This run uses the IHP SG13G2 PDK with a modified .lib file. The gates' delay, capacitance and power values were changed, so the results differ from those of the original IHP SG13G2. The other PDK files (.lef, .gds, wire RC) are unchanged.

`config.mk`:
```
export PLATFORM = ihp-sg13g2
export DESIGN_NAME = crc_stream_codec
export DESIGN_NICKNAME = d
export VERILOG_FILES = /design/src/rtl/crc_stream_codec.sv
export SDC_FILE = /design/constraint.sdc
export NUM_CORES = 1
export LEC_CHECK = 0
export BUFFER_PORTS_ARGS = -buffer_cell sg13g2_buf_2
export CORE_MARGIN = 20
export CORE_UTILIZATION = 40
export CTS_BUF_LIST = sg13g2_buf_8
export CTS_CLUSTER_DIAMETER = 50
export DETAILED_ROUTE_END_ITERATION = 10
export LIB_FILES = /design/modified/sg13g2_stdcell_typ_1p20V_25C.lib
export PLACE_DENSITY_LB_ADDON = 0.2
export SKIP_CTS_REPAIR_TIMING = 1
export SYNTH_ARGS = -nofsm -noshare
export SYNTH_HDL_FRONTEND = slang
export SYNTH_SLANG_ARGS = --single-unit
```
`constraint.sdc`:
```
create_clock -name clk -period 1.6 [get_ports clk]
set_clock_uncertainty 0.15 [all_clocks]
set_input_delay 0.24 -clock clk [delete_from_list [all_inputs] [get_ports clk]]
set_output_delay 0.24 -clock clk [all_outputs]
set_load 0.1 [all_outputs]
```
`src/rtl/crc_stream_codec.sv`:
```
`default_nettype none
`timescale 1ns/1ps
// ============================================================================
// Module   : crc_stream_codec
// Purpose  : Bit-serial CRC encoder/checker for a byte stream with
//            valid/ready handshakes. Encode mode returns the remainder of the
//            message. Check mode returns the syndrome over message plus the
//            appended CRC and flags a non-zero syndrome.
// Revision : 1.0 - initial release
// ============================================================================
module crc_stream_codec #(
  parameter int                 MSG_BYTES = 2,
  parameter int                 CRC_W     = 8,
  parameter logic [CRC_W-1:0]   POLY      = 8'h07
) (
  input  logic             clk,
  input  logic             rst,
  input  logic             mode_i,
  input  logic             in_valid_i,
  output logic             in_ready_o,
  input  logic [7:0]       in_byte_i,
  output logic             out_valid_o,
  input  logic             out_ready_i,
  output logic [CRC_W-1:0] crc_out_o,
  output logic             crc_err_o,
  output logic             busy_o
);

  localparam int CRC_BYTES = (CRC_W + 7) / 8;
  localparam int LAST_BITS = CRC_W - 8 * (CRC_BYTES - 1);
  localparam int FRAME_MAX = MSG_BYTES + CRC_BYTES;
  localparam int CNT_W     = $clog2(FRAME_MAX + 1);

  localparam logic [CNT_W-1:0] MSG_CNT   = CNT_W'(MSG_BYTES);
  localparam logic [CNT_W-1:0] FRAME_CNT = CNT_W'(FRAME_MAX);
  localparam logic [2:0]       SEG_FULL  = 3'd7;
  localparam logic [2:0]       SEG_LAST  = 3'(LAST_BITS - 1);

  typedef enum logic [1:0] {
    S_IDLE  = 2'd0,
    S_SHIFT = 2'd1,
    S_WAIT  = 2'd2,
    S_DONE  = 2'd3
  } state_t;

  state_t             state_q,    state_d;
  logic [CRC_W-1:0]   crc_q,      crc_d;
  logic [7:0]         shreg_q,    shreg_d;
  logic               mode_q,     mode_d;
  logic [CNT_W-1:0]   byte_cnt_q, byte_cnt_d;
  logic [2:0]         bit_cnt_q,  bit_cnt_d;
  logic [CRC_W-1:0]   crc_out_q,  crc_out_d;
  logic               crc_err_q,  crc_err_d;

  logic               w_fb;
  logic [CRC_W-1:0]   w_crc_step;
  logic               w_last_byte;
  logic [2:0]         w_seg_end;

  // One MSB-first CRC step using the current top bit of the latched byte.
  always_comb begin
    w_fb       = crc_q[CRC_W-1] ^ shreg_q[7];
    w_crc_step = {crc_q[CRC_W-2:0], 1'b0} ^ (w_fb ? POLY : '0);
  end

  // Frame position: the final byte of a check frame carries only LAST_BITS.
  always_comb begin
    w_last_byte = (byte_cnt_q == (mode_q ? FRAME_CNT : MSG_CNT));
    w_seg_end   = (mode_q && w_last_byte) ? SEG_LAST : SEG_FULL;
  end

  // Next-state and datapath updates for the frame sequencer.
  always_comb begin
    state_d    = state_q;
    crc_d      = crc_q;
    shreg_d    = shreg_q;
    mode_d     = mode_q;
    byte_cnt_d = byte_cnt_q;
    bit_cnt_d  = bit_cnt_q;
    crc_out_d  = crc_out_q;
    crc_err_d  = crc_err_q;
    case (state_q)
      S_IDLE: begin
        crc_d     = '0;
        bit_cnt_d = '0;
        if (in_valid_i) begin
          shreg_d    = in_byte_i;
          mode_d     = mode_i;
          byte_cnt_d = CNT_W'(1);
          state_d    = S_SHIFT;
        end
      end
      S_SHIFT: begin
        crc_d     = w_crc_step;
        shreg_d   = {shreg_q[6:0], 1'b0};
        bit_cnt_d = bit_cnt_q + 3'd1;
        if (bit_cnt_q == w_seg_end) begin
          bit_cnt_d = '0;
          if (w_last_byte) begin
            crc_out_d = w_crc_step;
            crc_err_d = mode_q & (|w_crc_step);
            state_d   = S_DONE;
          end else begin
            state_d   = S_WAIT;
          end
        end
      end
      S_WAIT: begin
        if (in_valid_i) begin
          shreg_d    = in_byte_i;
          byte_cnt_d = byte_cnt_q + CNT_W'(1);
          state_d    = S_SHIFT;
        end
      end
      S_DONE: begin
        if (out_ready_i) begin
          state_d = S_IDLE;
        end
      end
      default: state_d = S_IDLE;
    endcase
  end

  // State and datapath registers; reset discards any frame in progress.
  always_ff @(posedge clk) begin
    if (rst) begin
      state_q    <= S_IDLE;
      crc_q      <= '0;
      shreg_q    <= '0;
      mode_q     <= 1'b0;
      byte_cnt_q <= '0;
      bit_cnt_q  <= '0;
      crc_out_q  <= '0;
      crc_err_q  <= 1'b0;
    end else begin
      state_q    <= state_d;
      crc_q      <= crc_d;
      shreg_q    <= shreg_d;
      mode_q     <= mode_d;
      byte_cnt_q <= byte_cnt_d;
      bit_cnt_q  <= bit_cnt_d;
      crc_out_q  <= crc_out_d;
      crc_err_q  <= crc_err_d;
    end
  end

  // Handshake and status outputs decode the registered state only.
  always_comb begin
    in_ready_o  = (state_q == S_IDLE) || (state_q == S_WAIT);
    out_valid_o = (state_q == S_DONE);
    busy_o      = (state_q != S_IDLE);
    crc_out_o   = crc_out_q;
    crc_err_o   = crc_err_q;
  end

endmodule
`default_nettype wire
```
`ihp-sg13g2_excerpts/config.mk`:
```
# Some lines of ihp-sg13g2/config.mk
# The design's config.mk overrides what is set with ?=.
export DONT_USE_CELLS += \
sg13g2_lgcp_1 \
sg13g2_sighold \
sg13g2_slgcp_1 \
sg13g2_dfrbp_2
export MIN_ROUTING_LAYER    ?= Metal2
export MAX_ROUTING_LAYER    ?= Metal5
```
`ihp-sg13g2_excerpts/tech.lef`:
```
# Some lines of ihp-sg13g2/lef/sg13g2_tech.lef
LAYER Metal2
  TYPE ROUTING ;
  DIRECTION VERTICAL ;
  PITCH 0.48 ;
  WIDTH 0.20 ;
END Metal2
LAYER Metal3
  TYPE ROUTING ;
  DIRECTION HORIZONTAL ;
  PITCH 0.42 ;
  WIDTH 0.20 ;
END Metal3
LAYER Metal4
  TYPE ROUTING ;
  DIRECTION VERTICAL ;
  PITCH 0.48 ;
  WIDTH 0.20 ;
END Metal4
LAYER Metal5
  TYPE ROUTING ;
  DIRECTION HORIZONTAL ;
  PITCH 0.42 ;
  WIDTH 0.20 ;
END Metal5
# Some lines of ihp-sg13g2/lef/sg13g2_stdcell.lef
SITE CoreSite
  CLASS CORE ;
  SIZE 0.48 BY 3.78 ;
END CoreSite
```
`ihp-sg13g2_excerpts/setRC.tcl`:
```
# Some lines of ihp-sg13g2/setRC.tcl
# kohm/um and pF/um, for estimates until the routed wires are extracted.
set_layer_rc -layer Metal2 -resistance 2.53519E-03 -capacitance 1.69121E-04
set_layer_rc -layer Metal3 -resistance 1.54329E-03 -capacitance 1.82832E-04
set_layer_rc -layer Metal4 -resistance 6.31424E-04 -capacitance 1.66454E-04
set_layer_rc -layer Metal5 -resistance 6.84051E-04 -capacitance 8.57431E-05
set_wire_rc -signal -resistance 2.07259E-03 -capacitance 1.73072E-04
set_wire_rc -clock -resistance 2.48603E-03 -capacitance 1.44812E-04
```
`ihp-sg13g2_excerpts/modified/cells.lib`:
```
/* modified .lib (not the original values) */
/* An excerpt, not the whole library; the values are the modified ones that the flow read. It holds,
   for a selection of cell families, the type with the most total area after synthesis (run 1). Some
   cells of the worst setup path after layout (run 1) are included. Some of that path's arcs have
   their delay table, with only the index points near the path's slews and loads. Where several
   tables fit an arc's edges, the slowest sets its delay; tables that set no delay on this path are
   left out. Further tables are examples, with their first few index points only. Everything else is
   left out. */
/* /design/modified/sg13g2_stdcell_typ_1p20V_25C.lib (modified) */
library (sg13g2_stdcell_typ_1p20V_25C) {
  delay_model : table_lookup;
  capacitive_load_unit (1,pf);
  leakage_power_unit : "1pW";
  time_unit : "1ns";
  voltage_unit : "1V";
  nom_voltage : 1.2;
  power_lut_template (POWER_7x7ds1) {
    variable_1 : input_transition_time;
    variable_2 : total_output_net_capacitance;
  }
  lu_table_template (TIMING_DELAY_7x7ds1) {
    variable_1 : input_net_transition;
    variable_2 : total_output_net_capacitance;
  }
  power_lut_template (passive_POWER_7x1ds1) {
    variable_1 : input_transition_time;
  }
  cell (sg13g2_a21oi_1) {
    area : 9.072;
    cell_leakage_power : 46.9356;
    pin (Y) {
      direction : "output";
      function : "!((A1*A2)+B1)";
    }
    pin (A1) {
      direction : "input";
      capacitance : 0.00232072;
    }
    pin (A2) {
      direction : "input";
      capacitance : 0.00234811;
    }
    pin (B1) {
      direction : "input";
      capacitance : 0.00221628;
    }
  }
  cell (sg13g2_a221oi_1) {
    area : 14.5152;
    pin (Y) {
      direction : "output";
      function : "!((A1*A2)+(B1*B2)+C1)";
      timing () {
        related_pin : "C1";
        timing_sense : negative_unate;
        timing_type : combinational;
        when : "(!A1 * !A2 * B1 * !B2)";
        cell_rise (TIMING_DELAY_7x7ds1) {
          index_1 ("0.0186, 0.0966");
          index_2 ("0.001, 0.0234");
          values ( \
            "0.0705691, 0.264347", \
            "0.103511, 0.301809" \
          );
        }
      }
    }
    pin (A1) {
      direction : "input";
      capacitance : 0.00228424;
    }
    pin (A2) {
      direction : "input";
      capacitance : 0.0023119;
    }
    pin (B1) {
      direction : "input";
      capacitance : 0.00225189;
    }
    pin (B2) {
      direction : "input";
      capacitance : 0.00232585;
    }
    pin (C1) {
      direction : "input";
      capacitance : 0.00219904;
    }
  }
  cell (sg13g2_and3_1) {
    area : 12.7008;
    cell_leakage_power : 89.4638;
    pin (X) {
      direction : "output";
      function : "(A*B*C)";
      timing () {
        related_pin : "A";
        timing_sense : positive_unate;
        timing_type : combinational;
        cell_rise (TIMING_DELAY_7x7ds1) {
          index_1 ("0.0186, 0.0966, 0.174");
          index_2 ("0.001, 0.0234, 0.039");
          values ( \
            "0.0611323, 0.112545, 0.14244", \
            "0.082756, 0.134516, 0.164607", \
            "0.0984973, 0.151301, 0.181407" \
          );
        }
      }
    }
    pin (A) {
      direction : "input";
      capacitance : 0.00273858;
    }
    pin (B) {
      direction : "input";
      capacitance : 0.00271556;
    }
    pin (C) {
      direction : "input";
      capacitance : 0.00272428;
    }
  }
  cell (sg13g2_buf_1) {
    area : 7.2576;
    cell_leakage_power : 68.3965;
    pin (X) {
      direction : "output";
      function : "A";
      timing () {
        related_pin : "A";
        timing_sense : positive_unate;
        timing_type : combinational;
        cell_rise (TIMING_DELAY_7x7ds1) {
          index_1 ("0.0186, 0.0966, 0.174, 0.3294");
          index_2 ("0.001, 0.0234, 0.039, 0.0648, 0.108");
          values ( \
            "0.0387667, 0.0899457, 0.123935, 0.180039, 0.273756", \
            "0.06472, 0.116398, 0.150443, 0.206458, 0.300319", \
            "0.0809546, 0.133208, 0.167188, 0.223298, 0.317033", \
            "0.103668, 0.158109, 0.192025, 0.247882, 0.341507" \
          );
        }
      }
    }
    pin (A) {
      direction : "input";
      capacitance : 0.00230866;
    }
  }
  cell (sg13g2_dfrbpq_1) {
    area : 48.9888;
    cell_leakage_power : 316.52;
    pin (Q) {
      direction : "output";
      function : "IQ";
      timing () {
        related_pin : "CLK";
        timing_sense : non_unate;
        timing_type : rising_edge;
        cell_rise (TIMING_DELAY_7x7ds1) {
          index_1 ("0.0186, 0.0966");
          index_2 ("0.0234, 0.039, 0.0648");
          values ( \
            "0.254789, 0.304603, 0.387253", \
            "0.298657, 0.348604, 0.430843" \
          );
        }
      }
    }
    pin (CLK) {
      direction : "input";
      capacitance : 0.00235423;
      internal_power () {
        rise_power (passive_POWER_7x1ds1) {
          index_1 ("0.0186, 0.0966, 0.174");
          values ( \
            "0.00927931, 0.00895482, 0.008977" \
          );
        }
      }
    }
    pin (D) {
      direction : "input";
      capacitance : 0.00120668;
    }
    pin (RESET_B) {
      direction : "input";
      capacitance : 0.00432366;
    }
    ff (IQ,IQN) {
      clear : "RESET_B'";
      clocked_on : "CLK";
      next_state : "D";
    }
  }
  cell (sg13g2_inv_1) {
    area : 5.4432;
    cell_leakage_power : 47.8824;
    pin (Y) {
      direction : "output";
      function : "!(A)";
      timing () {
        related_pin : "A";
        timing_sense : negative_unate;
        timing_type : combinational;
        cell_rise (TIMING_DELAY_7x7ds1) {
          index_1 ("0.0186, 0.0966");
          index_2 ("0.001, 0.0234, 0.039");
          values ( \
            "0.0201534, 0.083199, 0.125574", \
            "0.0390367, 0.124831, 0.168895" \
          );
        }
      }
    }
    pin (A) {
      direction : "input";
      capacitance : 0.00237998;
    }
  }
  cell (sg13g2_mux2_1) {
    area : 18.144;
    cell_leakage_power : 189.681;
    pin (X) {
      direction : "output";
      function : "(!S*A0)+(S*A1)";
      timing () {
        related_pin : "A0";
        timing_sense : positive_unate;
        timing_type : combinational;
        cell_rise (TIMING_DELAY_7x7ds1) {
          index_1 ("0.0186, 0.0966");
          index_2 ("0.001, 0.0234, 0.039");
          values ( \
            "0.0629876, 0.119291, 0.154682", \
            "0.0913016, 0.14787, 0.183338" \
          );
        }
      }
    }
    pin (A0) {
      direction : "input";
      capacitance : 0.00219663;
    }
    pin (A1) {
      direction : "input";
      capacitance : 0.00227884;
    }
    pin (S) {
      direction : "input";
      capacitance : 0.00398974;
    }
  }
  cell (sg13g2_nand2_1) {
    area : 7.2576;
    cell_leakage_power : 66.6214;
    pin (Y) {
      direction : "output";
      function : "!(A*B)";
      timing () {
        related_pin : "A";
        timing_sense : negative_unate;
        timing_type : combinational;
        cell_rise (TIMING_DELAY_7x7ds1) {
          index_1 ("0.0186, 0.0966, 0.174");
          index_2 ("0.001, 0.0234, 0.039");
          values ( \
            "0.0236267, 0.0903347, 0.1353", \
            "0.0454538, 0.134694, 0.181263", \
            "0.0563465, 0.16984, 0.221971" \
          );
        }
      }
      internal_power () {
        related_pin : "B";
        rise_power (POWER_7x7ds1) {
          index_1 ("0.0186, 0.0966");
          index_2 ("0.001, 0.0234");
          values ( \
            "0.00274295, 0.00295042", \
            "0.00252844, 0.002759" \
          );
        }
      }
    }
    pin (A) {
      direction : "input";
      capacitance : 0.00245304;
    }
    pin (B) {
      direction : "input";
      capacitance : 0.0025314;
    }
  }
  cell (sg13g2_nor2_1) {
    area : 7.2576;
    cell_leakage_power : 35.6571;
    pin (Y) {
      direction : "output";
      function : "!(A+B)";
      internal_power () {
        related_pin : "B";
        rise_power (POWER_7x7ds1) {
          index_1 ("0.0186, 0.0966, 0.174");
          index_2 ("0.001, 0.0234, 0.039");
          values ( \
            "0.0021685, 0.0025741, 0.00257653", \
            "0.00208752, 0.0023282, 0.00236268", \
            "0.00223711, 0.00230673, 0.00232521" \
          );
        }
      }
    }
    pin (A) {
      direction : "input";
      capacitance : 0.00301027;
    }
    pin (B) {
      direction : "input";
      capacitance : 0.00288987;
    }
  }
  cell (sg13g2_nor2b_1) {
    area : 9.072;
    pin (Y) {
      direction : "output";
      function : "!(A+!B_N)";
      timing () {
        related_pin : "A";
        timing_sense : negative_unate;
        timing_type : combinational;
        cell_fall (TIMING_DELAY_7x7ds1) {
          index_1 ("0.0186, 0.0966");
          index_2 ("0.001, 0.0234");
          values ( \
            "0.0142122, 0.0479131", \
            "0.0280015, 0.0778622" \
          );
        }
      }
    }
    pin (A) {
      direction : "input";
      capacitance : 0.00289425;
    }
    pin (B_N) {
      direction : "input";
      capacitance : 0.00224327;
    }
  }
  cell (sg13g2_o21ai_1) {
    area : 9.072;
    cell_leakage_power : 60.7872;
    pin (Y) {
      direction : "output";
      function : "!((A1+A2)*B1)";
      timing () {
        related_pin : "A1";
        timing_sense : negative_unate;
        timing_type : combinational;
        cell_rise (TIMING_DELAY_7x7ds1) {
          index_1 ("0.0186, 0.0966, 0.174");
          index_2 ("0.001, 0.0234");
          values ( \
            "0.0634994, 0.212446", \
            "0.0905809, 0.24323", \
            "0.10819, 0.269577" \
          );
        }
      }
    }
    pin (A1) {
      direction : "input";
      capacitance : 0.00333783;
    }
    pin (A2) {
      direction : "input";
      capacitance : 0.00330719;
    }
    pin (B1) {
      direction : "input";
      capacitance : 0.00317753;
    }
  }
  cell (sg13g2_or2_1) {
    area : 9.072;
    cell_leakage_power : 89.6181;
    pin (X) {
      direction : "output";
      function : "(A+B)";
      timing () {
        related_pin : "A";
        timing_sense : positive_unate;
        timing_type : combinational;
        cell_rise (TIMING_DELAY_7x7ds1) {
          index_1 ("0.0186, 0.0966, 0.174");
          index_2 ("0.001, 0.0234");
          values ( \
            "0.0496027, 0.10766", \
            "0.0823068, 0.140825", \
            "0.103397, 0.16268" \
          );
        }
      }
    }
    pin (A) {
      direction : "input";
      capacitance : 0.00254281;
    }
    pin (B) {
      direction : "input";
      capacitance : 0.00236603;
    }
  }
  cell (sg13g2_tiehi) {
    area : 7.2576;
    cell_leakage_power : 24.9684;
    pin (L_HI) {
      direction : "output";
      function : "1";
    }
  }
  cell (sg13g2_xnor2_1) {
    area : 14.5152;
    cell_leakage_power : 83.7498;
    pin (Y) {
      direction : "output";
      function : "!(A^B)";
      timing () {
        related_pin : "A";
        timing_sense : non_unate;
        timing_type : combinational;
        cell_rise (TIMING_DELAY_7x7ds1) {
          index_1 ("0.0186, 0.0966, 0.174");
          index_2 ("0.001, 0.0234");
          values ( \
            "0.042429, 0.145404", \
            "0.0639115, 0.170495", \
            "0.0772568, 0.192166" \
          );
        }
      }
    }
    pin (A) {
      direction : "input";
      capacitance : 0.00567801;
    }
    pin (B) {
      direction : "input";
      capacitance : 0.00513919;
    }
  }
}
```
Results with the modified .lib:
### Yosys cells after proc, flatten, opt, wreduce, memory -nomap -nowiden

Cells that the tools add are included.

| storage, ports and cells | value |
|---|---|
| register bits | 33 |

| operators by class | value |
|---|---|
| $add $sub $neg | 2 |
| equality and inequality tests | 10 |
| multiplexer cells | 14 |
| bitwise logic cells | 3 |
| reductions and logical operators | 13 |

Operator list:

| kind | count |
|---|---|
| 8-bit one-hot mux with 2 select lines | 2 |
| 3-bit AND reduction | 3 |
| 2-bit two-way mux | 4 |
| 8-bit two-way mux | 1 |
| 2-bit nonzero test | 4 |
| 8-bit OR reduction | 1 |
| 8-bit by 3-bit bitwise XOR with 8-bit output | 1 |
| 3-bit two-way mux | 2 |
| 2-bit != test, second input constant | 3 |
| 2-bit one-hot mux with 3 select lines | 1 |
| 3-bit one-hot mux with 2 select lines | 1 |
| 2-bit equality test, second input constant | 2 |
| 2-bit by 1-bit != test with 1-bit output, second input constant | 2 |
| 2-bit one-hot mux with 2 select lines | 1 |
| 2-bit AND reduction | 2 |
| 3-bit by 1-bit adder with 3-bit output, second input constant | 1 |
| 3-bit equality test, second input constant | 1 |
| 2-bit by 1-bit adder with 2-bit output, second input constant | 1 |
| 2-bit by 1-bit equality test with 1-bit output, second input constant | 1 |
| 2-bit equality test | 1 |
| 2-bit zero test | 1 |
| 1-bit two-way mux | 2 |
| 2-bit OR reduction | 1 |
| 1-bit bitwise AND | 1 |
| 2 further kinds | 2 |

### Logic depth before layout (Yosys ltp)

Gate-level depths: netlist (run 1).

| logic depth | value |
|---|---|
| depth in word-level cells | 5 |
| depth in mapped cells | 6 |
| depth with buffers taken out | 4 |

### Worst setup path before layout (run 1)

No wires, ideal clock.

| timing | value |
|---|---|
| kind | flip-flop to flip-flop |
| from | register state_q[0] |
| to | register bit_cnt_q[2] |
| setup time | 145 ps |
| arrival | 804 ps |
| required time | 1,305 ps |
| slack | 501 ps |
| stages on the path, launching flop included | 6 |
| cell sequence | dfrbpq_1 -> inv_1 -> buf_1 -> a21oi_1 -> o21ai_1 -> a21oi_1 |

| between the ends | value |
|---|---|
| cells in the longest elaborated chain, start to end | 2 |
| elaborated cells between the ends (all ways) | 4 |
| those cells by class | eq/ne: 1; mux: 1; reduce/logical: 2 |

Ends and longest elaborated chain:

| what | RTL line | RTL |
|---|---|---|
| start: declaration | 46 | `state_t state_q, state_d;` |
| start signal: assignment | 136 | `state_q <= state_d;` |
| 2-bit by 1-bit equality test with 1-bit output / 2-bit zero test (equally long branches) | 82 | `case (state_q)` |
| 3-bit one-hot mux with 2 select lines / 2-bit nonzero test (equally long branches) | -- |  |
| end signal: assignment | 141 | `bit_cnt_q <= bit_cnt_d;` |
| end: declaration | 51 | `logic [2:0] bit_cnt_q, bit_cnt_d;` |

Parallel ways exist; a longest one is shown, timed or not.
A chain may end at the register's enable or synchronous reset.

### Final worst setup path (run 1)

| timing | value |
|---|---|
| from | register state_q[0] |
| to | register shreg_q[2] |

| between the ends | value |
|---|---|
| cells in the longest elaborated chain, start to end | 4 |
| elaborated cells between the ends (all ways) | 8 |
| those cells by class | eq/ne: 3; mux: 1; reduce/logical: 4 |

Ends and longest elaborated chain:

| what | RTL line | RTL |
|---|---|---|
| 2-bit equality test / 2-bit zero test (equally long branches) | 82 |  |
| 2-bit OR reduction (no source line) | -- |  |
| 2-bit by 1-bit != test with 1-bit output (no source line) / 2-bit nonzero test (equally long branches) | -- |  |
| 2-bit AND reduction (no source line) | -- |  |
| end signal: assignment | 138 | `shreg_q <= shreg_d;` |
| end: declaration | 48 | `logic [7:0] shreg_q, shreg_d;` |

Parallel ways exist; a longest one is shown, timed or not.

### The excerpt's cells in the synthesized netlist (run 1)

Instances and area:

| cell type | count | area (um^2) |
|---|---|---|
| dfrbpq_1 | 33 | 1,616.6 |
| nand2_1 | 22 | 159.7 |
| nor2_1 | 20 | 145.2 |
| a21oi_1 | 14 | 127.0 |
| nor2b_1 | 13 | 117.9 |
| a221oi_1 | 7 | 101.6 |
| buf_1 | 9 | 65.3 |
| xnor2_1 | 4 | 58.1 |
| o21ai_1 | 6 | 54.4 |
| and3_1 | 3 | 38.1 |
| mux2_1 | 1 | 18.1 |
| or2_1 | 2 | 18.1 |
| inv_1 | 2 | 10.9 |
| tiehi | 1 | 7.3 |
| types not in the excerpt (15) | 41 | 433.4 |
| all cells | 178 | 2,971.7 |

### Worst setup path after layout (run 1), arc by arc

Loads are pin plus wire capacitance. Wire resistance can move a delay away from a plain table lookup.

| start of the path | value |
|---|---|
| kind | flip-flop to flip-flop |
| clock arrival at the launching flip-flop | 0.1255 ns |

Arc by arc:

| cell type | pins | edge in and out | wire delay to the input (ns) | input slew (ns) | load capacitance (pF) | cell delay (ns) | output arrival (ns) |
|---|---|---|---|---|---|---|---|
| dfrbpq_1 | CLK to Q | rise to rise | 0.0000 | 0.0194 | 0.0254 | 0.2615 | 0.3870 |
| nor2b_2 | B_N to Y | rise to rise | 0.0001 | 0.1252 | 0.0112 | 0.1014 | 0.4886 |
| buf_1 | A to X | rise to rise | 0.0001 | 0.0467 | 0.0404 | 0.1363 | 0.6250 |
| buf_1 | A to X | rise to rise | 0.0005 | 0.1324 | 0.0261 | 0.1299 | 0.7554 |
| buf_1 | A to X | rise to rise | 0.0002 | 0.0881 | 0.0273 | 0.1218 | 0.8774 |
| nor2b_1 | A to Y | rise to fall | 0.0003 | 0.0916 | 0.0028 | 0.0310 | 0.9088 |
| a221oi_1 | C1 to Y | fall to rise | 0.0000 | 0.0196 | 0.0056 | 0.1107 | 1.0195 |
| nor3_1 | C to Y | rise to fall | 0.0001 | 0.1584 | 0.0022 | 0.0405 | 1.0601 |

| at the end point | value |
|---|---|
| arrival | 1.0601 ns |
| required time | 1.4419 ns |
| slack | 0.3818 ns |

Results with the modified .lib:
==> results of run 1 <==
-- synthesized netlist by cell type (all sizes together), types with 2 or more instances --
master	count
nand2b	4
nand3	4
nor2	20
a22oi	7
o21ai	6
a21oi	14
dfrbpq	33
nand4	2
nand3b	2
buf	14
or2	2
and3	3
xnor2	4
nor3	11
nor2b	14
nand2	23
a221oi	7
inv	2
-- path summary, 6_finish.rpt --
check | from | to | slack (ps)
max | state_q[0] | shreg_q[2] | 380
max reg2reg | state_q[0] | shreg_q[2] | 380
min reg2reg | crc_out_o[0] | crc_out_o[0] | 150
min | rst | shreg_q[7] | 70
-- critical path: stages (launching register included) --
cell	delay (ps)
sg13g2_dfrbpq_1	260
sg13g2_nor2b_2	100
sg13g2_buf_1	140
sg13g2_buf_1	130
sg13g2_buf_1	120
sg13g2_nor2b_1	30
sg13g2_a221oi_1	110
sg13g2_nor3_1	40
-- layout make-up --
type / instances / area, um2 / share of cell area, %
tie: 33 / 240 / 6.51
clock buffer: 9 / 212 / 5.77
multi-input combinational: 128 / 1210 / 32.8
sequential: 33 / 1620 / 43.9
timing repair buffer: 43 / 356 / 9.66
inverter: 2 / 10.9 / 0.296
clock inverter: 7 / 38.1 / 1.04
-- metal layers --
layer | global-route usage, % | part of all wire (%)
Metal5 | 0 | 0
Metal4 | 0 | 0.44
Metal3 | 7.43 | 44
Metal2 | 12.4 | 55
-- flip-flops by register name, indices dropped and copies added (netlist names) --
register and cells:
crc_q 8, mode_q 1, bit_cnt_q 3, shreg_q 8, crc_out_o 8, state_q 2, byte_cnt_q 2, crc_err_o 1
-- power by group --
part	total [mW]	internal (mW)	switching, mW
registers	0.976	0.965	0.0110
clock network	0.704	0.487	0.217
logic	0.111	0.0468	0.0638
total	1.79	1.50	0.292
-- kinds of logic (layout without fill, tap and decap cells) --
group,after synthesis,count (layout),synth area share [%]
buf+inv,16,61,4.76
simple gates,88,88,25.5
xor+xnor,5,5,2.44
compound gates,34,34,12.1
other cells,1,33,0.244
flops,33,33,54.4
mux,1,1,0.611
==> PnR_summary.wiki, run 1 <==
{| class="wikitable"
! Metric !! Value
|-
| Half-perimeter wire length of the detailed placement result || 3.88 mm
|-
| Flip-flop cell with the highest count after synthesis || sg13g2_dfrbpq_1
|-
| Setup TNS || 0 ps
|-
| CTS Sinks || 33
|-
| Net count of the finished layout || 263
|-
| Area share of the largest cell type after synthesis || 54.4%
|-
| Most frequent cells in the layout || sg13g2_dfrbpq_1, sg13g2_tiehi, sg13g2_buf_2
|-
| Synthesized cell area || 2970 um2
|-
| Top area cells in the synthesized netlist || sg13g2_dfrbpq_1, sg13g2_nand2_1, sg13g2_nor2_1
|-
| Result of the run || finished clean
|-
| Pin count of the biggest net entering global routing || 9
|-
| Distinct cells, synth || 29
|-
| Worst-Skew Late Latency || 130 ps
|-
| Path class of the lowest-slack min-delay path || input port to register
|-
| Length of routed wiring on Metal2 || 2.77 mm
|-
| Initial standard-cell utilization of the core || 41.6%
|-
| Final ANT Viol Nets || 0
|-
| Peak ir drop on the vdd network || 0.00704 V
|-
| Routability-driven placement congestion ratio || 0.507
|-
| Number of global-route vias before repair || 1411
|-
| Global-route usage over all layers || 4.80%
|-
| Post-layout minimum cycle time || 1220 ps
|-
| Vias after detailed routing || 1325
|-
| WL per Instance || 19.6 um
|-
| RSZ-0062 raised after global routing || false
|-
| Number of cell rows || 22
|-
| Final cell area excluding filler cells || 3680 um2
|-
| Setup-failing EPs final || 0
|-
| Number of fill cells || 428
|-
| ANT cells || 0
|-
| First-iteration detailed-routing DRC count || 70
|-
| Number of warnings issued by yosys || 1
|-
| Placeable core area || 7150 um2
|-
| Number of maximum-capacitance constraint violations || 0
|-
| 1st-pass router iterations || 4
|-
| Post-synthesis cell type with the largest combined area || sg13g2_dfrbpq_1
|-
| Total power of the final layout || 1.79 mW
|-
| Ratio of routed vias to standard cells || 5.20
|-
| Worst r2r path cells || 7
|-
| Clock transition at the registers of the reported paths || 20 ps
|-
| Number of buffers added on ports || 24
|-
| Critical Path Start Type || register
|-
| CP Class || register to register
|-
| Cell at the root of the clock tree || sg13g2_buf_8
|-
| Data arrival, critical path || 1060 ps
|-
| Inserted Clock Buffers || 9
|-
| Overflow left after global routing || 0
|-
| Cell Pwr Density || 487 nW/um2
|-
| Global-route wire length before repair || 8.34 mm
|-
| Max-fanout violation count || 0
|-
| Htree depth || 3
|-
| Well Taps || 0
|-
| Overall die height || 126 um
|-
| FMAX || 0.821 GHz
|-
| Share of the clock period used by the worst path || 76.1%
|-
| Leakage power of the design || 106 nW
|-
| Final std cells w/o fill || 255
|-
| Slew HR || 93.2%
|-
| Minimum hold slack || 72.1 ps
|-
| Top-Level Pins || 25
|-
| Share of post-route cells with drive strength above 1 || 13.7%
|-
| Crit path capture type || register
|-
| Sequential element share of the synthesized area || 54.4%
|-
| Required time of the critical path || 1440 ps
|-
| Total placed cells including tap cells || 239
|-
| Critical path peak fanout || 8
|-
| Average footprint of a synthesized cell || 16.7 um2
|-
| Tightest Pin Transition || 170 ps
|-
| Metal3 layer wire length in the routed design || 2.22 mm
|-
| Antenna violations before repair || 0
|-
| Standard cell area after detailed placement || 3430 um2
|-
| Post-synthesis instance total || 178
|-
| Count of cells along the worst hold path || 2
|-
| Finished Core Util || 51.5%
|-
| Chip Width || 126 um
|-
| Setup Slack @ Placement || 384 ps
|-
| Number of endpoints with negative hold slack in the final report || 0
|-
| Maximum clock insertion buffer count || 2
|-
| Count of pins over their slew limit || 0
|-
| Flop and latch count out of synthesis || 33
|-
| Clock tree from TritonCTS || done
|-
| Worst setup margin || 382 ps
|-
| Wire length on Metal4 || 22 um
|-
| Area added between synthesis and finish || 23.8%
|-
| Floorplan die area || 15900 um2
|-
| Detailed-route wire length || 5.01 mm
|-
| Post-route DRC || 0
|}
Note: power is estimated with default switching activity, not from simulation.
==> inputs of run 2 (changes only) <==
--- a/config.mk
+++ b/config.mk
@@ -5,6 +5,7 @@
 export SDC_FILE = /design/constraint.sdc
 export NUM_CORES = 1
 export LEC_CHECK = 0
+export ABC_AREA = 1
 export BUFFER_PORTS_ARGS = -buffer_cell sg13g2_buf_2
 export CORE_MARGIN = 20
 export CORE_UTILIZATION = 40
==> constraint.sdc (replaced) <==
create_clock -name clk -period 1.05 [get_ports clk]
set_clock_uncertainty 0.15 [all_clocks]
set_input_delay 0.1575 -clock clk [delete_from_list [all_inputs] [get_ports clk]]
set_output_delay 0.1575 -clock clk [all_outputs]
set_load 0.1 [all_outputs]
Results with the modified .lib:
==> run 2 against run 1 <==
Effect of this change: via count grew 2.1%; final area grew 3.8%; hold slack worse by 52 ps; register-to-register slack worse by 300 ps; flip-flop and latch count unchanged; global-route usage rose by 0.14 points; clock-buffer cell count is the same; routed wire length down 2.2%; die area is 0.66% lower; sequential share of layout area is 1.6 points lower; combinational power is 120% higher; synthesized cell count is 7.3% higher.
==> PnR_summary.wiki, run 2 <==
{| class="wikitable"
! Metric !! Value
|-
| FMAX || 1.03 GHz
|-
| Flop and latch count out of synthesis || 33
|-
| Routability-driven placement congestion ratio || 0.490
|-
| Post-layout minimum cycle time || 973 ps
|-
| Number of warnings issued by yosys || 1
|-
| Critical Path Start Type || register
|-
| Total power of the final layout || 2.83 mW
|-
| Area added between synthesis and finish || 29.8%
|-
| Length of routed wiring on Metal2 || 2.76 mm
|-
| Distinct cells, synth || 20
|-
| Flip-flop cell with the highest count after synthesis || sg13g2_dfrbpq_1
|-
| Top-Level Pins || 25
|-
| Switching Fraction || 17.8%
|-
| Most frequently used cell type in the post-synthesis netlist || sg13g2_nor2_1
|-
| CTS Sinks || 33
|-
| Pin count of the biggest net entering global routing || 9
|-
| Number of cell rows || 21
|-
| Synthesized cell area || 2940 um2
|-
| Number of endpoints with negative hold slack in the final report || 0
|-
| Wire length on Metal4 || 73 um
|-
| Finished Core Util || 56.3%
|-
| Detailed-route wire length || 4.90 mm
|-
| Data arrival, critical path || 670 ps
|-
| First-iteration detailed-routing DRC count || 40
|-
| Path class of the lowest-slack min-delay path || input port to register
|-
| Well Taps || 0
|-
| Buffers and inverters on the worst path || 3
|-
| Half-perimeter wire length of the detailed placement result || 3.77 mm
|-
| Post-synthesis cell type with the largest combined area || sg13g2_dfrbpq_1
|-
| Clock tree from TritonCTS || done
|-
| Most frequent standard cell in the layout excluding fill and tap cells || sg13g2_nor2_1
|-
| Vias after detailed routing || 1353
|-
| Floorplan die area || 15800 um2
|-
| Sequential element share of the synthesized area || 54.9%
|-
| Share of post-route cells with drive strength above 1 || 18.6%
|-
| Tightest Pin Transition || 221 ps
|-
| Area of the multi-input gates || 1210 um2
|-
| Required time of the critical path || 740 ps
|-
| Result of the run || finished clean
|-
| Worst-Skew Late Latency || 130 ps
|-
| Placeable core area || 6780 um2
|-
| Number of buffers added on ports || 24
|-
| Crit path max-delay cell type || sg13g2_dfrbpq_2
|-
| Most frequent cells in the layout || sg13g2_nor2_1, sg13g2_tiehi, sg13g2_dfrbpq_1
|-
| Initial standard-cell utilization of the core || 43.4%
|-
| Critical path peak fanout || 3
|-
| Setup-failing EPs final || 0
|-
| Crit path max-delay family || buffers and inverters
|-
| Leakage power of the design || 90.6 nW
|-
| Area share of the largest cell type after synthesis || 54.9%
|-
| Number of maximum-capacitance constraint violations || 0
|-
| Chip Width || 126 um
|-
| Average footprint of a synthesized cell || 15.4 um2
|-
| Post-route DRC || 0
|-
| Power share of the combinational group || 8.6%
|-
| Metal3 layer wire length in the routed design || 2.07 mm
|-
| 1st-pass router iterations || 4
|-
| Top area cells in the synthesized netlist || sg13g2_dfrbpq_1, sg13g2_nor2_1, sg13g2_nor3_1
|-
| Final ANT Viol Nets || 0
|-
| Net count of the finished layout || 287
|-
| Overflow left after global routing || 0
|-
| Setup Slack @ Placement || 4.26 ps
|-
| RSZ-0062 raised after global routing || false
|-
| Post-synthesis instance total || 191
|-
| Antenna violations before repair || 0
|-
| Maximum clock insertion buffer count || 2
|-
| CP Class || register to output pin
|-
| Htree depth || 3
|-
| Inserted Clock Buffers || 9
|-
| Clock share of power || 38.3%
|-
| ANT cells || 0
|-
| Ratio of routed vias to standard cells || 4.85
|-
| Slew HR || 91.2%
|-
| Global-route wire length before repair || 8.50 mm
|-
| Max-fanout violation count || 0
|-
| Worst setup margin || 77.3 ps
|-
| Number of global-route vias before repair || 1488
|-
| Power share of the sequential group || 53.1%
|-
| Global-route usage over all layers || 4.94%
|-
| Chain of cells forming the critical path || buf_1 > nor2_1 > inv_1 > buf_2
|-
| Number of fill cells || 419
|-
| Overall die height || 126 um
|-
| Pint || 2.33 mW
|-
| Sequential cell area in the final layout || 1620 um2
|-
| Clock transition at the registers of the reported paths || 20 ps
|-
| Highest cell delay on the worst timing path || 240 ps
|-
| Cell Pwr Density || 741 nW/um2
|-
| Commonest cells in the synthesized netlist || sg13g2_nor2_1, sg13g2_dfrbpq_1, sg13g2_nor3_1
|-
| Peak ir drop on the vdd network || 0.00679 V
|-
| WL per Instance || 17.6 um
|-
| Cell at the root of the clock tree || sg13g2_buf_8
|-
| Share of the clock period used by the worst path || 92.6%
|-
| Net switching power of the design || 0.504 mW
|-
| Count of pins over their slew limit || 0
|-
| Crit path capture type || output pin
|}
## run 2: cells by family after synthesis
| group | count (synthesis) | share of synthesized area [%] |
|---|---|---|
| compound gates | 18 | 5.97 |
| xor+xnor | 6 | 2.96 |
| buf+inv | 19 | 4.38 |
| flops | 33 | 54.9 |
| other cells | 1 | 0.247 |
| simple gates | 114 | 31.5 |
## run 2: path summary, 6_finish.rpt
| path | start | endpoint | slack (ps) | cells after the start |
|---|---|---|---|---|
| worst min-delay path | rst | mode_q | 20 | 2 |
| worst min register to register | crc_out_o[7] | crc_out_o[7] | 150 | 2 |
| worst max register to register | state_q[0] | crc_out_o[0] | 80 | 7 |
| worst max-delay path | state_q[0] | busy_o | 80 | 4 |
## run 2: per-layer routing
| metal | global-route usage [%] | part of all wire, % |
|---|---|---|
| Metal2 | 13.3 | 56 |
| Metal3 | 7.27 | 42 |
| Metal4 | 0 | 1.5 |
| Metal5 | 0 | 0 |
## run 2: stage by stage
step	instances	hold WS, ps	instance area, um2	TNS (ps)
global placement	261	141	3520	0
detailed placement	261	141	3520	0
global route	279	22.8	3820	0
floorplan	223	94.5	3190	0
finish	279	20.5	3820	0
CTS	277	14.8	3770	-26.4
## run 2: power by group through the flow
| stage | registers, mW | clock network [mW] | logic (mW) |
|---|---|---|---|
| 2_1_floorplan | 1.51 | 0 | 0.161 |
| 3_3_place_gp | 1.51 | 0 | 0.229 |
| 3_5_place_dp | 1.51 | 0 | 0.230 |
| 4_1_cts | 1.50 | 1.11 | 0.231 |
| 5_1_grt | 1.51 | 1.17 | 0.278 |
| 6_report | 1.50 | 1.09 | 0.243 |
## run 2: layout make-up
class                           count  share of cell area (%)
Clock inverter                      7                   0.997
Clock buffer                        9                    5.56
Multi-Input combinational cell    138                    31.7
Tie cell                           33                    6.27
Timing Repair Buffer               48                    11.1
Inverter                           11                    2.09
Sequential cell                    33                    42.4
==> inputs of run 3 (changes only) <==
--- a/config.mk
+++ b/config.mk
@@ -7,6 +7,7 @@
 export LEC_CHECK = 0
 export ABC_AREA = 1
 export BUFFER_PORTS_ARGS = -buffer_cell sg13g2_buf_2
+export CORE_ASPECT_RATIO = 1.4
 export CORE_MARGIN = 20
 export CORE_UTILIZATION = 40
 export CTS_BUF_LIST = sg13g2_buf_8
Results with the modified .lib:
==> run 3 against run 2 <==
Effect of this change: combinational power down 7%; routed wire length down 4.0%; first-iteration DRC count up 40%; worst setup slack worse by 30 ps; core utilization down 2.9 points; die area up 0.62%; global-route usage down 0.24 points; sequential power about the same; critical endpoint is now crc_out_o[5]; largest power group unchanged.
==> PnR_summary.wiki, run 3 (same netlist as run 2, synthesis figures left out) <==
{| class="wikitable"
! Metric !! Value
|-
| Cell Pwr Density || 744 nW/um2
|-
| Routability-driven placement congestion ratio || 0.476
|-
| Post-layout minimum cycle time || 1000 ps
|-
| Total placed cells including tap cells || 257
|-
| Number of maximum-capacitance constraint violations || 0
|-
| Detailed-route wire length || 4.70 mm
|-
| Share of post-route cells with drive strength above 1 || 16.4%
|-
| Top-Level Pins || 25
|-
| Area added between synthesis and finish || 28.4%
|-
| Critical Path Start Type || register
|-
| Net count of the finished layout || 282
|-
| Initial standard-cell utilization of the core || 41.6%
|-
| Ratio of routed vias to standard cells || 4.86
|-
| Path class of the lowest-slack min-delay path || input port to register
|-
| Setup-failing EPs final || 0
|-
| RSZ-0062 raised after global routing || false
|-
| Cell at the root of the clock tree || sg13g2_buf_8
|-
| Tightest Pin Transition || 209 ps
|-
| Final ANT Viol Nets || 0
|-
| Result of the run || finished clean
|-
| Number of global-route vias before repair || 1370
|-
| Max-fanout violation count || 0
|-
| Final cell area excluding filler cells || 3780 um2
|-
| Worst-Skew Late Latency || 130 ps
|-
| Clock tree from TritonCTS || done
|-
| Critical path peak fanout || 7
|-
| CTS Sinks || 33
|-
| Buffers and inverters on the worst path || 3
|-
| Number of fill cells || 451
|-
| Data arrival, critical path || 850 ps
|-
| 1st-pass router iterations || 4
|-
| Vias after detailed routing || 1331
|-
| Area of the multi-input gates || 1190 um2
|-
| Crit path max-delay cell type || sg13g2_dfrbpq_2
|-
| Half-perimeter wire length of the detailed placement result || 3.71 mm
|-
| Most frequent cells in the layout || sg13g2_nor2_1, sg13g2_tiehi, sg13g2_dfrbpq_1
|-
| Crit path capture type || register
|-
| Standard cell area after detailed placement || 3480 um2
|-
| Count of pins over their slew limit || 0
|-
| Maximum clock insertion buffer count || 2
|-
| Global-route usage over all layers || 4.70%
|-
| Slew HR || 91.7%
|-
| Chip Width || 112 um
|-
| Floorplan die area || 15900 um2
|-
| Post-route DRC || 0
|-
| CP Class || register to register
|-
| WL per Instance || 17.1 um
|-
| Placeable core area || 7080 um2
|-
| Number of endpoints with negative hold slack in the final report || 0
|-
| Well Taps || 0
|-
| Htree depth || 3
|-
| First-iteration detailed-routing DRC count || 56
|-
| Overall die height || 141 um
|-
| Inserted Clock Buffers || 9
|-
| Pin count of the biggest net entering global routing || 9
|-
| Antenna violations before repair || 0
|-
| Crit path max-delay family || simple AND/OR/NAND/NOR gates
|-
| Number of cell rows || 26
|-
| Chain of cells forming the critical path || inv_8 > nor2_2 > nand2_2 > nor3_2 > inv_4 > buf_2 > nor2_1 > nor3_1
|-
| Sequential cell area in the final layout || 1620 um2
|-
| Final std cells w/o fill || 274
|-
| Highest cell delay on the worst timing path || 240 ps
|-
| Required time of the critical path || 890 ps
|-
| Overflow left after global routing || 0
|-
| FMAX || 0.997 GHz
|-
| Leakage power of the design || 98.8 nW
|-
| Most frequent standard cell in the layout excluding fill and tap cells || sg13g2_nor2_1
|-
| Clock transition at the registers of the reported paths || 20 ps
|-
| Number of buffers added on ports || 24
|-
| ANT cells || 0
|-
| Peak ir drop on the vdd network || 0.00578 V
|-
| Global-route wire length before repair || 7.83 mm
|-
| Share of the clock period used by the worst path || 95.5%
|}
run 3: cell count changes in the layout (fill, tap and decap cells not counted), moves of 2 or more:
cell / delta
sg13g2_buf_2: -3
sg13g2_buf_8: +2
sg13g2_buf_1: -2
sg13g2_buf_4: -2
run 3: worst paths after layout:
check / to / start / slack [ps] / cells after the start
hold / removal: bit_cnt_q[1] / rst / 5 / 2
setup / recovery: crc_out_o[5] / state_q[0] / 50 / 8
hold reg to reg: crc_out_o[4] / crc_out_o[4] / 140 / 2
setup reg to reg: crc_out_o[5] / state_q[0] / 50 / 8
run 3: through the flow:
| step | setup slack, ps | total power, mW | hold WS, ps | utilization [%] | TNS [ps] |
|---|---|---|---|---|---|
| finish | 47.3 | 2.81 | 4.58 | 53.4 | 0 |
| global route | 4.86 | 2.93 | 3.20 | 53.4 | 0 |
| CTS | -70.5 | 2.84 | 1.56 | 52.8 | -70.5 |
| detailed placement | 51.1 | 1.74 | 141 | 49.2 | 0 |
| global placement | 74.5 | 1.73 | 139 | 49.2 | 0 |
| floorplan | 42.9 | 1.67 | 94.5 | - | 0 |
run 3: layer usage:
layer   GRT usage (%)  vias to the layer above  routed length, um
Metal1              -                      778                  -
Metal2           13.6                      541               2860
Metal3           6.22                       12               1770
Metal4              0                        0                 65
Metal5              0                        -                  0
run 3: cell type report:
type	count	area share (%)
Clock buffer	9	5.62
Clock inverter	7	1.01
Inverter	11	2.06
Multi-Input combinational cell	138	31.6
Sequential cell	33	42.8
Tie cell	33	6.34
Timing Repair Buffer	43	10.6
run 3: report_power, final:
group | internal, mW | total [mW] | switching, mW
combinational | 0.0886 | 0.226 | 0.137
sequential | 1.48 | 1.50 | 0.0192
clock | 0.742 | 1.08 | 0.342
total | 2.31 | 2.81 | 0.498
